`config.mk`:
```
export PLATFORM = ihp-sg13g2
export DESIGN_NAME = perf_counter_bank
export DESIGN_NICKNAME = d
export VERILOG_FILES = /design/src/rtl/perf_counter_bank.sv
export SDC_FILE = /design/constraint.sdc
export NUM_CORES = 1
export LEC_CHECK = 0
export BUFFER_PORTS_ARGS = -buffer_cell sg13g2_buf_2
export CORE_MARGIN = 17
export CORE_UTILIZATION = 37
export CTS_CLUSTER_SIZE = 8
export DETAILED_ROUTE_END_ITERATION = 6
export PLACE_DENSITY_LB_ADDON = 0.25
export SKIP_CTS_REPAIR_TIMING = 1
export SLEW_MARGIN = 20
export SYNTH_ARGS = -nofsm -noshare
export SYNTH_HDL_FRONTEND = slang
export SYNTH_SLANG_ARGS = --single-unit
```
`constraint.sdc`:
```
create_clock -name clk -period 1.7 [get_ports clk]
set_input_delay 0.085 -clock clk [delete_from_list [all_inputs] [get_ports clk]]
set_output_delay 0.085 -clock clk [all_outputs]
set_load 0.1 [all_outputs]
```
`src/rtl/perf_counter_bank.sv`:
```
// Bank of event-selectable performance counters on a simple io bus.
// Each counter picks one event line, counts its pulses while enabled,
// wraps with a sticky overflow flag and can raise a level interrupt.
// COUNT_LO reads latch the upper bits so software gets an atomic wide read.
module perf_counter_bank #(
  parameter int          NUM_EVENTS    = 16,
  parameter int          NUM_COUNTERS  = 4,
  parameter int          COUNTER_WIDTH = 48,
  parameter logic [31:0] BASE_ADDRESS  = 32'h0011_0000
) (
  input  logic                  clk,
  input  logic                  reset,
  input  logic [NUM_EVENTS-1:0] perf_events,
  input  logic                  write_en,
  input  logic                  read_en,
  input  logic [31:0]           address,
  input  logic [31:0]           write_data,
  output logic [31:0]           read_data,
  output logic                  overflow_irq
);

  localparam int          HI_WIDTH = COUNTER_WIDTH - 32;
  localparam logic [4:0]  NUM_CTR  = 5'(NUM_COUNTERS);
  localparam logic [31:0] ID_VALUE = {8'(COUNTER_WIDTH), 8'(NUM_COUNTERS),
                                      8'(NUM_EVENTS), 8'h01};

  // Per-counter state
  logic [5:0]               event_sel_reg [NUM_COUNTERS];
  logic                     count_en_reg  [NUM_COUNTERS];
  logic                     irq_en_reg    [NUM_COUNTERS];
  logic                     ovf_flag_reg  [NUM_COUNTERS];
  logic [COUNTER_WIDTH-1:0] count_reg     [NUM_COUNTERS];

  // Shared snapshot of the upper bits taken on a COUNT_LO read
  logic [HI_WIDTH-1:0] snap_reg;
  logic                snap_valid_reg;
  logic [3:0]          snap_idx_reg;

  logic [NUM_COUNTERS-1:0] ovf_vec;
  logic [NUM_COUNTERS-1:0] irq_en_vec;

  // Address decode
  logic       block_hit;
  logic [8:0] offset;
  logic [3:0] ctr_idx;
  logic [1:0] reg_sel;
  logic       ctr_hit;
  logic       ovf_hit;
  logic       id_hit;
  logic       lo_read;

  assign block_hit = (address[31:9] == BASE_ADDRESS[31:9]);
  assign offset    = address[8:0];
  assign ctr_idx   = offset[7:4];
  assign reg_sel   = offset[3:2];
  assign ctr_hit   = block_hit && !offset[8] && (offset[1:0] == 2'b00) &&
                     ({1'b0, ctr_idx} < NUM_CTR);
  assign ovf_hit   = block_hit && (offset == 9'h100);
  assign id_hit    = block_hit && (offset == 9'h104);
  assign lo_read   = read_en && ctr_hit && (reg_sel == 2'd2);

  // Event lines padded to the full select range: selects past NUM_EVENTS see 0
  logic [63:0] events_padded;
  assign events_padded = 64'(perf_events);

  for (genvar gi = 0; gi < NUM_COUNTERS; gi++) begin : g_ctr
    logic wr_this;
    logic wr_count;
    logic inc;
    logic wraps;
    logic clr_ovf;

    assign wr_this  = write_en && ctr_hit && (ctr_idx == 4'(gi));
    assign wr_count = wr_this && reg_sel[1];
    assign inc      = count_en_reg[gi] && events_padded[event_sel_reg[gi]];
    assign wraps    = &count_reg[gi];
    assign clr_ovf  = write_en && ovf_hit && write_data[gi];

    // Config registers, counter (software writes beat events) and sticky overflow
    always_ff @(posedge clk or negedge reset) begin
      if (!reset) begin
        event_sel_reg[gi] <= '0;
        count_en_reg[gi]  <= 1'b0;
        irq_en_reg[gi]    <= 1'b0;
        count_reg[gi]     <= '0;
        ovf_flag_reg[gi]  <= 1'b0;
      end else begin
        if (wr_this && reg_sel == 2'd0) begin
          event_sel_reg[gi] <= write_data[5:0];
        end
        if (wr_this && reg_sel == 2'd1) begin
          count_en_reg[gi] <= write_data[0];
          irq_en_reg[gi]   <= write_data[1];
        end
        if (wr_this && reg_sel == 2'd2) begin
          count_reg[gi][31:0] <= write_data;
        end else if (wr_this && reg_sel == 2'd3) begin
          count_reg[gi][COUNTER_WIDTH-1:32] <= write_data[HI_WIDTH-1:0];
        end else if (inc) begin
          count_reg[gi] <= count_reg[gi] + COUNTER_WIDTH'(1);
        end
        // A fresh wrap wins over a simultaneous clear so no overflow is lost
        if (inc && wraps && !wr_count) begin
          ovf_flag_reg[gi] <= 1'b1;
        end else if (clr_ovf) begin
          ovf_flag_reg[gi] <= 1'b0;
        end
      end
    end

    assign ovf_vec[gi]    = ovf_flag_reg[gi];
    assign irq_en_vec[gi] = irq_en_reg[gi];
  end

  // Select the addressed counter's state for the read mux
  logic [5:0]               sel_event;
  logic                     sel_en;
  logic                     sel_irq_en;
  logic [COUNTER_WIDTH-1:0] sel_count;
  logic [HI_WIDTH-1:0]      hi_value;
  logic [31:0]              read_value;

  // Read mux; unmapped locations and misses return zero
  always_comb begin
    sel_event  = '0;
    sel_en     = 1'b0;
    sel_irq_en = 1'b0;
    sel_count  = '0;
    for (int n = 0; n < NUM_COUNTERS; n++) begin
      if (ctr_idx == 4'(n)) begin
        sel_event  = event_sel_reg[n];
        sel_en     = count_en_reg[n];
        sel_irq_en = irq_en_reg[n];
        sel_count  = count_reg[n];
      end
    end
    hi_value = (snap_valid_reg && snap_idx_reg == ctr_idx) ?
               snap_reg : sel_count[COUNTER_WIDTH-1:32];
    read_value = '0;
    if (ctr_hit) begin
      case (reg_sel)
        2'd0:    read_value = {26'd0, sel_event};
        2'd1:    read_value = {30'd0, sel_irq_en, sel_en};
        2'd2:    read_value = sel_count[31:0];
        default: read_value = 32'(hi_value);
      endcase
    end else if (ovf_hit) begin
      read_value = 32'(ovf_vec);
    end else if (id_hit) begin
      read_value = ID_VALUE;
    end
  end

  // Registered read data plus snapshot tracking: only a COUNT_LO read arms it,
  // any other read disarms it so a lone COUNT_HI read sees live bits
  always_ff @(posedge clk or negedge reset) begin
    if (!reset) begin
      read_data      <= '0;
      snap_reg       <= '0;
      snap_valid_reg <= 1'b0;
      snap_idx_reg   <= '0;
    end else if (read_en) begin
      read_data      <= read_value;
      snap_valid_reg <= lo_read;
      if (lo_read) begin
        snap_reg     <= sel_count[COUNTER_WIDTH-1:32];
        snap_idx_reg <= ctr_idx;
      end
    end
  end

  // Level interrupt, registered one cycle behind the flags
  always_ff @(posedge clk or negedge reset) begin
    if (!reset) begin
      overflow_irq <= 1'b0;
    end else begin
      overflow_irq <= |(ovf_vec & irq_en_vec);
    end
  end

endmodule

```
==> results of run 1 <==
==> cells in the mapped netlist (8+ instances only) <==
library cell  instances  area share, %
mux2_1               60            3.1
and2_1               84            2.2
nor3_2                8           0.38
xnor2_1              11           0.46
buf_4                49            2.0
nand3_1              92            2.4
nor3_1               56            1.5
buf_1               196            4.1
mux4_1               16            1.8
or3_1                10           0.36
nand3b_1             10           0.36
and3_1               25           0.91
xor2_1               17           0.71
nor4_2               11           0.69
nor2_1              168            3.5
nor4_1               21           0.66
buf_2               114            3.0
nand2b_1              9           0.23
nand4_1              55            1.7
o21ai_1             270            7.0
a21o_1               16           0.58
nor2b_1              46            1.2
dfrbpq_1            282             40
buf_8                15            1.0
a221oi_1             33            1.4
and4_1               27            1.1
inv_1               131            2.0
or2_1                17           0.44
a22oi_1             206            6.4
a21oi_1             105            2.7
nand2_1             285            5.9
==> layout by cell type (no fill, tap or decap), drive strengths merged <==
master and count:
a21o 16, a21oi 105, a221oi 33, a22oi 206, and2 84, and3 25, and4 27, buf 732
dfrbpq 282, dlygate4sd3 1, inv 133, mux2 60, mux4 16, nand2 286, nand2b 9, nand3 92
nand3b 10, nand4 55, nor2 170, nor2b 47, nor3 64, nor4 32, o21ai 270, or2 17
or3 10, or4 5, xnor2 11, xor2 17
==> logic make-up after synthesis <==
family	synth area share, %
mux	4.88
simple gates	23.9
compound gates	18.2
xor+xnor	1.17
buf+inv	12.2
flops	39.7
==> critical path, stage by stage, from the launching register on <==
cell	delay, ns
dfrbpq_2	0.25
mux4_1	0.28
a22oi_1	0.14
a221oi_1	0.18
buf_8	0.13
buf_1	0.07
nor2_2	0.17
buf_2	0.15
buf_8	0.08
a21oi_2	0.02
o21ai_1	0.10
==> per-stage QoR <==
stage	util (%)	worst slack [ns]	TNS, ns	std cells	hold WS, ns
finish	43.9	-0.0270	-0.0618	2815	0.0460
global route	43.9	-0.126	-2.57	2815	0.00942
CTS	42.9	-0.278	-3.60	2775	-0.0296
detailed placement	40.4	-0.272	-9.03	2725	0.277
global placement	40.4	-0.184	-6.49	2723	0.272
floorplan	-	0.0125	0	2456	0.181
==> path summary, 6_finish.rpt <==
check,endpoint
max reg2reg,count_reg[29]$_DFFE_PN0P_
max,count_reg[29]$_DFFE_PN0P_
max in group asynchronous,count_reg[123]$_DFFE_PN0P_
min reg2reg,snap_idx_reg[3]$_DFFE_PN0P_
min,count_reg[114]$_DFFE_PN0P_
min in group asynchronous,count_reg[15]$_DFFE_PN0P_
==> routing by layer <==
layer / up-vias / share of wire, % / track usage, %
Metal3: 819 / 48 / 19.7
Metal4: 14 / 5.4 / 0.530
Metal1: 9427 / - / -
Metal2: 9284 / 47 / 25.9
Metal5: - / 0.18 / 0.0409
==> layout make-up <==
cell class | count | area, sq um | area share [%]
clock buffer | 50 | 2270 | 5.58
inverter | 133 | 728 | 1.79
multi-input combinational | 1667 | 16900 | 41.6
sequential | 282 | 13800 | 34.0
timing repair buffer | 683 | 6940 | 17.1
==> where the power goes <==
group	switching, mW	total, mW	internal, mW
registers	0.0187	8.87	8.85
clock network	2.21	6.49	4.28
logic	0.532	0.751	0.218
total	2.76	16.1	13.3
==> results.md, run 1 <==
- Outcome: complete, but fails checks
- Violated checks: negative setup slack
- Initial DRC Count: 1569
- Ys flop type: dfrbpq_1
- Worst-path clk slew: 0.03 ns
- RD Place Congestion: 0.519
- Relative slew slack: 86.7%
- FF+latch count, synth: 282
- Final wirelength: 105000 um
- CP max FO: 6
- Final instance area: 0.0407 sq mm
- Pwr Total: 16.1 mW
- Detailed-placement wirelength estimate: 83500 um
- Rows: 80
- Tmin final: 1.73 ns
- Mean Syn Cell Area: 14.2 sq um
- Leakage: 3480 nW
- Final setup fails: 5
- Peak Freq: 579 MHz
- Syn-to-layout area delta: 16.8%
- Max VDD drop: 0.00962 V
- Post-Route Skew: 0.00931 ns
- Critical path origin: event_sel_reg[2]$_DFFE_PN0P_
- Setup slack, reg-to-reg: -0.03 ns
- Max reg flops: 192
- Routed len/inst: 37.2 um
- Initial antenna violation count: 0
- Unrepaired setup endpoints after global routing: yes
- N_taps: 0
- Post-Synthesis Cells: 2456
- N_diodes: 0
- Worst Setup End Kind: flip-flop
- Vias in the first global route: 18944
- Register area share after synthesis: 39.7%
- Final Hold Fails: 0
- Critical path class: reg2reg
- GRT Total Usage: 11.4%
- Tightest Hold Check Type: in2reg
- Required @ worst endpoint: 1.84 ns
- Clk root buf: buf_16
- Crit path launch type: flip-flop
- CTS tree: built
- Worst min-delay path startpoint: write_data[18]
- Die area: 0.116 sq mm
- Post-DP Area: 0.0374 sq mm
- Post-route setup slack: -0.0270 ns
- H-Tree Depth: 3
- Slew @ Worst Pin: 0.333 ns
- Gr ovfl total: 0
- Reg2Reg Depth: 10
- Die H: 341 um
- Initial Utilization: 37.6%
- Power Dens Cells: 396 mW/mm^2
- Distinct cells, synth: 36
- Vias/cell: 6.94
- Vias: 19544
- Tcrit/Tclk final: 102%
- PortBufs: 116
- Syn nets: 2540
- Crit path DAT: 1.86 ns
- Residual DRC: 0
- Fillers: 5700
- Number of buffers created by CTS: 45
- Width of the die: 341 um
- Clock buffer depth: 3
- Detail Route Antenna Nets: 0
- Final slew viol count: 0
- Routed wl Metal4: 5670 um
- Post-synthesis cell area: 0.0348 sq mm
- Share of cells above drive strength 1: 15.7%
- DR pass1 iterations: 7
- First-pass GRT wire length: 150000 um
- Layout Nets: 2896
- I/O pin cnt: 117
- Maximum Capacitance Violations: 0
- Clock Latency Late Sink: 0.28 ns
- Core Region: 0.0926 sq mm
- FF-to-FF Start: event_sel_reg[2]$_DFFE_PN0P_
- Metal2 Wirelength: 48800 um
- Largest net degree at the start of global routing: 9
- Max-fanout violation count: 0
- Yosys warnings: 1
- Metal3 wire len: 50000 um
- Min-Delay Path Depth: 3
- CTS Sinks: 282
No activity file was read; power rests on OpenSTA's default activity.
==> run 2, diff against run 1 <==
- PLACE_DENSITY_LB_ADDON: 0.25 -> not set
==> results.md, run 2 (synthesis results as in run 1) <==
- RD Place Congestion: 0.545
- Rows: 80
- Gr ovfl total: 0
- Vias in the first global route: 18786
- Fillers: 5654
- Metal2 usage: 25.4%
- Gate power share: 4.6%
- Violated checks: negative setup slack
- Leakage: 3520 nW
- First-pass GRT wire length: 146000 um
- FF-to-FF Start: count_reg[104]$_DFFE_PN0P_
- Most common cell after layout, fill and taps aside: buf_1
- Power Dens Cells: 401 mW/mm^2
- Core Region: 0.0926 sq mm
- Tcrit/Tclk final: 100%
- Layout Nets: 2894
- Worst path cell trace: nand4_1, nor3_1, nand4_1, buf_4, nor4_2, buf_2, nand3_1, xor2_1, o21ai_1
- Family with the most delay on the worst path: simple AND/OR/NAND/NOR gates
- Outcome: complete, but fails checks
- Commonest cells after routing, fill and taps aside: 393 x buf_1, 285 x nand2_1, 276 x dfrbpq_1, 270 x o21ai_1, 206 x a22oi_1
- Tightest Hold Check Type: in2reg
- Required @ worst endpoint: 1.84 ns
- Metal3 usage in global routing: 18.3%
- Grt peak-use layer: Metal2
- Detailed-placement wirelength estimate: 81500 um
- Initial DRC Count: 1524
- N_diodes: 0
- Final wirelength: 101000 um
- Unrepaired setup endpoints after global routing: yes
- Vias: 19792
- Most numerous cell on the critical path: nand4_1
- CP max FO: 6
- Clock buffer depth: 3
- Worst-path clk slew: 0.03 ns
- Area of the multi-input gates: 0.0168 sq mm
- Switching Share: 16.8%
- Reg2Reg Depth: 9
- Reg power frac: 55.3%
- Reg area: 0.0138 sq mm
- GRT Total Usage: 11.0%
- Post-DP Area: 0.0372 sq mm
- I/O pin cnt: 117
- Crit path DAT: 1.84 ns
- Min-Delay Endpoint: count_reg[115]$_DFFE_PN0P_
- Post-route setup slack: -0.00133 ns
- PortBufs: 116
- Clock group share of total power: 40.1%
- Clock Latency Late Sink: 0.28 ns
- Worst Setup End Kind: flip-flop
- Maximum Capacitance Violations: 0
- Max reg flops: 192
- Die area: 0.116 sq mm
- Relative slew slack: 85.9%
- Peak Freq: 588 MHz
- Residual DRC: 0
- Detail Route Antenna Nets: 0
- Max VDD drop: 0.0120 V
- Pint: 13.3 mW
- GR Util Metal4: 0.962%
- Slowest cell on crit path: nor4_2
- Final Hold Fails: 0
- Buf/Inv on CP: 2
- Final instance area: 0.0399 sq mm
- CTS tree: built
- Width of the die: 341 um
- Routed len/inst: 36.0 um
- Minimum hold slack: 0.0537 ns
- Max-fanout violation count: 0
- Initial Utilization: 37.6%
- Clk root buf: buf_16
- Final setup fails: 1
- Setup slack, reg-to-reg: -0.001 ns
- Syn-to-layout area delta: 14.7%
- Metal3 wire len: 46800 um
- Number of buffers created by CTS: 45
- Final slew viol count: 0
- H-Tree Depth: 3
- Vias/cell: 7.04
- Crit Reg-Reg Endpoint: count_reg[136]$_DFFE_PN0P_
- DR pass1 iterations: 5
- Critical path class: reg2reg
- Initial antenna violation count: 0
- Routed wl Metal4: 8420 um
- Min-Delay Path Depth: 3
- Worst stage delay on the critical path: 0.21 ns
- N_taps: 0
- CTS Sinks: 282
- Share of cells above drive strength 1: 13.4%
- Metal2 Wirelength: 45700 um
- Worst min-delay path startpoint: write_data[19]
- Slew @ Worst Pin: 0.354 ns
- Pwr Total: 16.0 mW
- Post-Route Skew: 0.00942 ns
- Tmin final: 1.70 ns
- Die H: 341 um
- Crit path launch type: flip-flop
- Net switching power: 2.69 mW
- Largest net degree at the start of global routing: 9
==> run 2: cell types whose count changed in the layout (fill, tap and decap cells not counted), sizes merged <==
| cell | before | now |
|---|---|---|
| buf | 732 | 730 |
==> run 2: how the worst max path moves through the flow <==
| stage | cells past startpoint | to | slack (ns) | startpoint |
|---|---|---|---|---|
| 2_1_floorplan | 12 | count_reg[142]$_DFFE_PN0P_ | 0.01 | count_reg[97]$_DFFE_PN0P_ |
| 3_3_place_gp | 9 | read_data[24]$_DFFE_PN0P_ | -0.06 | address[5] |
| 3_5_place_dp | 13 | count_reg[59]$_DFFE_PN0P_ | -0.07 | address[28] |
| 4_1_cts | 11 | count_reg[86]$_DFFE_PN0P_ | -0.07 | count_reg[55]$_DFFE_PN0P_ |
| 5_1_grt | 20 | event_sel_reg[2]$_DFFE_PN0P_ | -0.1 | event_sel_reg[2]$_DFFE_PN0P_ |
| 6_report | 9 | count_reg[136]$_DFFE_PN0P_ | -0.001 | count_reg[104]$_DFFE_PN0P_ |
==> run 2: cell type report <==
class	instances	area share [%]
Sequential cell	282	34.6
Timing Repair Buffer	681	15.8
Inverter	133	1.82
Multi-Input combinational cell	1667	42.1
Clock buffer	50	5.68
==> run 2: stage by stage <==
step | setup WS [ns] | setup TNS, ns | cells | util (%)
6_report | -0.00133 | -0.00133 | 2813 | 43.1
4_1_cts | -0.0669 | -0.316 | 2777 | 42.7
2_1_floorplan | 0.0125 | 0 | 2456 | -
5_1_grt | -0.0996 | -0.608 | 2813 | 43.1
3_3_place_gp | -0.0584 | -1.01 | 2727 | 40.2
3_5_place_dp | -0.0672 | -2.78 | 2727 | 40.2
==> run 2: power groups by stage <==
stage	Clock, mW	Sequential, mW	Combinational [mW]
CTS	6.43	8.87	0.729
global route	6.68	8.87	0.785
floorplan	0	9.02	0.235
detailed placement	0	8.94	0.726
global placement	0	8.94	0.719
finish	6.42	8.87	0.739
==> run 2: worst min-delay path, stage by stage <==
cell and delay [ns]:
buf_2 0.11, nand2_1 0.05, o21ai_1 0.04
==> run 2: layer usage <==
metal	up-vias	share of wire, %
Metal5	-	0.19
Metal4	27	8.3
Metal3	1103	46
Metal2	9234	45
Metal1	9428	-
==> run 3, diff against run 2 <==
- PLACE_DENSITY: not set -> 0.63
- clock period: 1.7 -> 1.8 ns (I/O delays scaled with it)
==> results.md, run 3 (synthesis results as in run 1) <==
- CP max FO: 7
- Vias: 19743
- Crit Reg-Reg Endpoint: count_reg[35]$_DFFE_PN0P_
- I/O pin cnt: 117
- Worst min-delay path startpoint: write_data[17]
- Gr ovfl total: 0
- Pint: 12.6 mW
- Clk root buf: buf_16
- Post-route setup slack: 0.0343 ns
- Detail Route Antenna Nets: 0
- Final setup fails: 0
- Post-DP Area: 0.0365 sq mm
- Crit path DAT: 1.92 ns
- Tcrit/Tclk final: 98.1%
- Residual DRC: 0
- Tightest Hold Check Type: in2reg
- Leakage: 3560 nW
- Gate power share: 4.5%
- DR pass1 iterations: 5
- Vias in the first global route: 18734
- Vias/cell: 7.18
- Initial Utilization: 37.6%
- Die H: 341 um
- Setup slack, reg-to-reg: 0.03 ns
- Largest net degree at the start of global routing: 9
- N_diodes: 0
- Tmin final: 1.77 ns
- Unrepaired setup endpoints after global routing: yes
- Required @ worst endpoint: 1.95 ns
- Pre-CTS setup slack: -0.113 ns
- Detailed-placement wirelength estimate: 80600 um
- Layout Nets: 2829
- Final wirelength: 101000 um
- First-pass GRT wire length: 147000 um
- Max reg flops: 192
- Max VDD drop: 0.0187 V
- Power Dens Cells: 388 mW/mm^2
- Final slew viol count: 0
- Final instance area: 0.0391 sq mm
- Width of the die: 341 um
- Net switching power: 2.58 mW
- PortBufs: 116
- Clock group share of total power: 40.3%
- Clock buffer depth: 3
- Relative slew slack: 85.0%
- Number of buffers created by CTS: 45
- CTS tree: built
- Core Region: 0.0926 sq mm
- Family with the most delay on the worst path: simple AND/OR/NAND/NOR gates
- Commonest cells after routing, fill and taps aside: 367 x buf_1, 284 x nand2_1, 278 x dfrbpq_1, 270 x o21ai_1, 206 x a22oi_1
- Most numerous cell on the critical path: buf_2
- Slowest cell on crit path: dfrbpq_1
- Worst path cell trace: and4_1, nand4_1, buf_2, buf_1, nor3_2, buf_2, nand3_1, nor3_1, a22oi_1, nand2_1
- Reg power frac: 55.2%
- Routed len/inst: 36.7 um
- Syn-to-layout area delta: 12.2%
- Maximum Capacitance Violations: 0
- Reg2Reg Depth: 10
- Worst Setup End Kind: flip-flop
- N_taps: 0
- RD Place Congestion: 0.558
- FF-to-FF Start: count_reg[15]$_DFFE_PN0P_
- Placed insts: 2679
- Die area: 0.116 sq mm
- Min-Delay Path Depth: 3
- Slew @ Worst Pin: 0.376 ns
- CTS Sinks: 282
- Buf/Inv on CP: 3
- Max-fanout violation count: 0
- H-Tree Depth: 3
- Crit path launch type: flip-flop
- Pwr Total: 15.2 mW
- Most common cell after layout, fill and taps aside: buf_1
- Min-Delay Endpoint: count_reg[113]$_DFFE_PN0P_
- Critical path class: reg2reg
- Final Hold Fails: 0
- Peak Freq: 566 MHz
- Share of cells above drive strength 1: 12.2%
- Initial DRC Count: 1730
- GRT Total Usage: 11.1%
- Rows: 80
- Worst stage delay on the critical path: 0.25 ns
- Outcome: finished clean
- Post-Route Skew: 0.0142 ns
- Worst-path clk slew: 0.03 ns
- Initial antenna violation count: 0
- Switching Share: 17.0%
- Clock Latency Late Sink: 0.28 ns
- Fin cells: 2748
run 3: worst max-delay path by stage:
stage,from,slack [ns],endpoint,cells after the start
after floorplan,count_reg[97]$_DFFE_PN0P_,0.09,count_reg[142]$_DFFE_PN0P_,12
after global routing,count_reg[68]$_DFFE_PN0P_,-0.05,count_reg[95]$_DFFE_PN0P_,10
after detailed placement,address[28],-0.11,count_reg[44]$_DFFE_PN0P_,10
after CTS,count_reg[3]$_DFFE_PN0P_,-0.08,count_reg[40]$_DFFE_PN0P_,9
after global placement,count_reg[15]$_DFFE_PN0P_,-0.09,count_reg[40]$_DFFE_PN0P_,9
final,count_reg[15]$_DFFE_PN0P_,0.03,count_reg[35]$_DFFE_PN0P_,10
run 3: routing by layer:
metal / wire (um) / share of wire (%) / global-route usage (%) / vias up
Metal3: 46800 / 46 / 18.4 / 1029
Metal5: 680 / 0.67 / 0.164 / -
Metal4: 7420 / 7.4 / 0.719 / 48
Metal1: - / - / - / 9286
Metal2: 46000 / 46 / 25.7 / 9380
run 3: layout make-up:
cell class / instances / area (sq um)
clock buffer: 50 / 2270
multi-input combinational: 1667 / 16800
fill: 5705 / 53600
sequential: 282 / 13800
timing repair buffer: 616 / 5430
inverter: 133 / 728
run 3: through the flow:
stage	utilization (%)	setup TNS, ns	hold WS, ns
floorplan	-	0	0.186
global placement	39.4	-0.605	0.272
detailed placement	39.4	-1.17	0.276
CTS	41.9	-0.438	-0.0158
global route	42.2	-0.390	0.0181
finish	42.2	0	0.0470
run 3: power by group through the flow:
| stage | Combinational [mW] | Clock [mW] | Sequential, mW |
|---|---|---|---|
| 6_report | 0.680 | 6.11 | 8.38 |
| 5_1_grt | 0.725 | 6.34 | 8.38 |
| 4_1_cts | 0.669 | 6.11 | 8.38 |
| 3_5_place_dp | 0.667 | 0 | 8.44 |
| 3_3_place_gp | 0.661 | 0 | 8.44 |
| 2_1_floorplan | 0.222 | 0 | 8.52 |
run 3: worst register-to-register path: stages, from the launching register on:
cell and delay, ns:
dfrbpq_1 0.25, and4_1 0.23, nand4_1 0.13, buf_2 0.13
buf_1 0.10, nor3_2 0.16, buf_2 0.17, nand3_1 0.16
nor3_1 0.17, a22oi_1 0.11, nand2_1 0.05
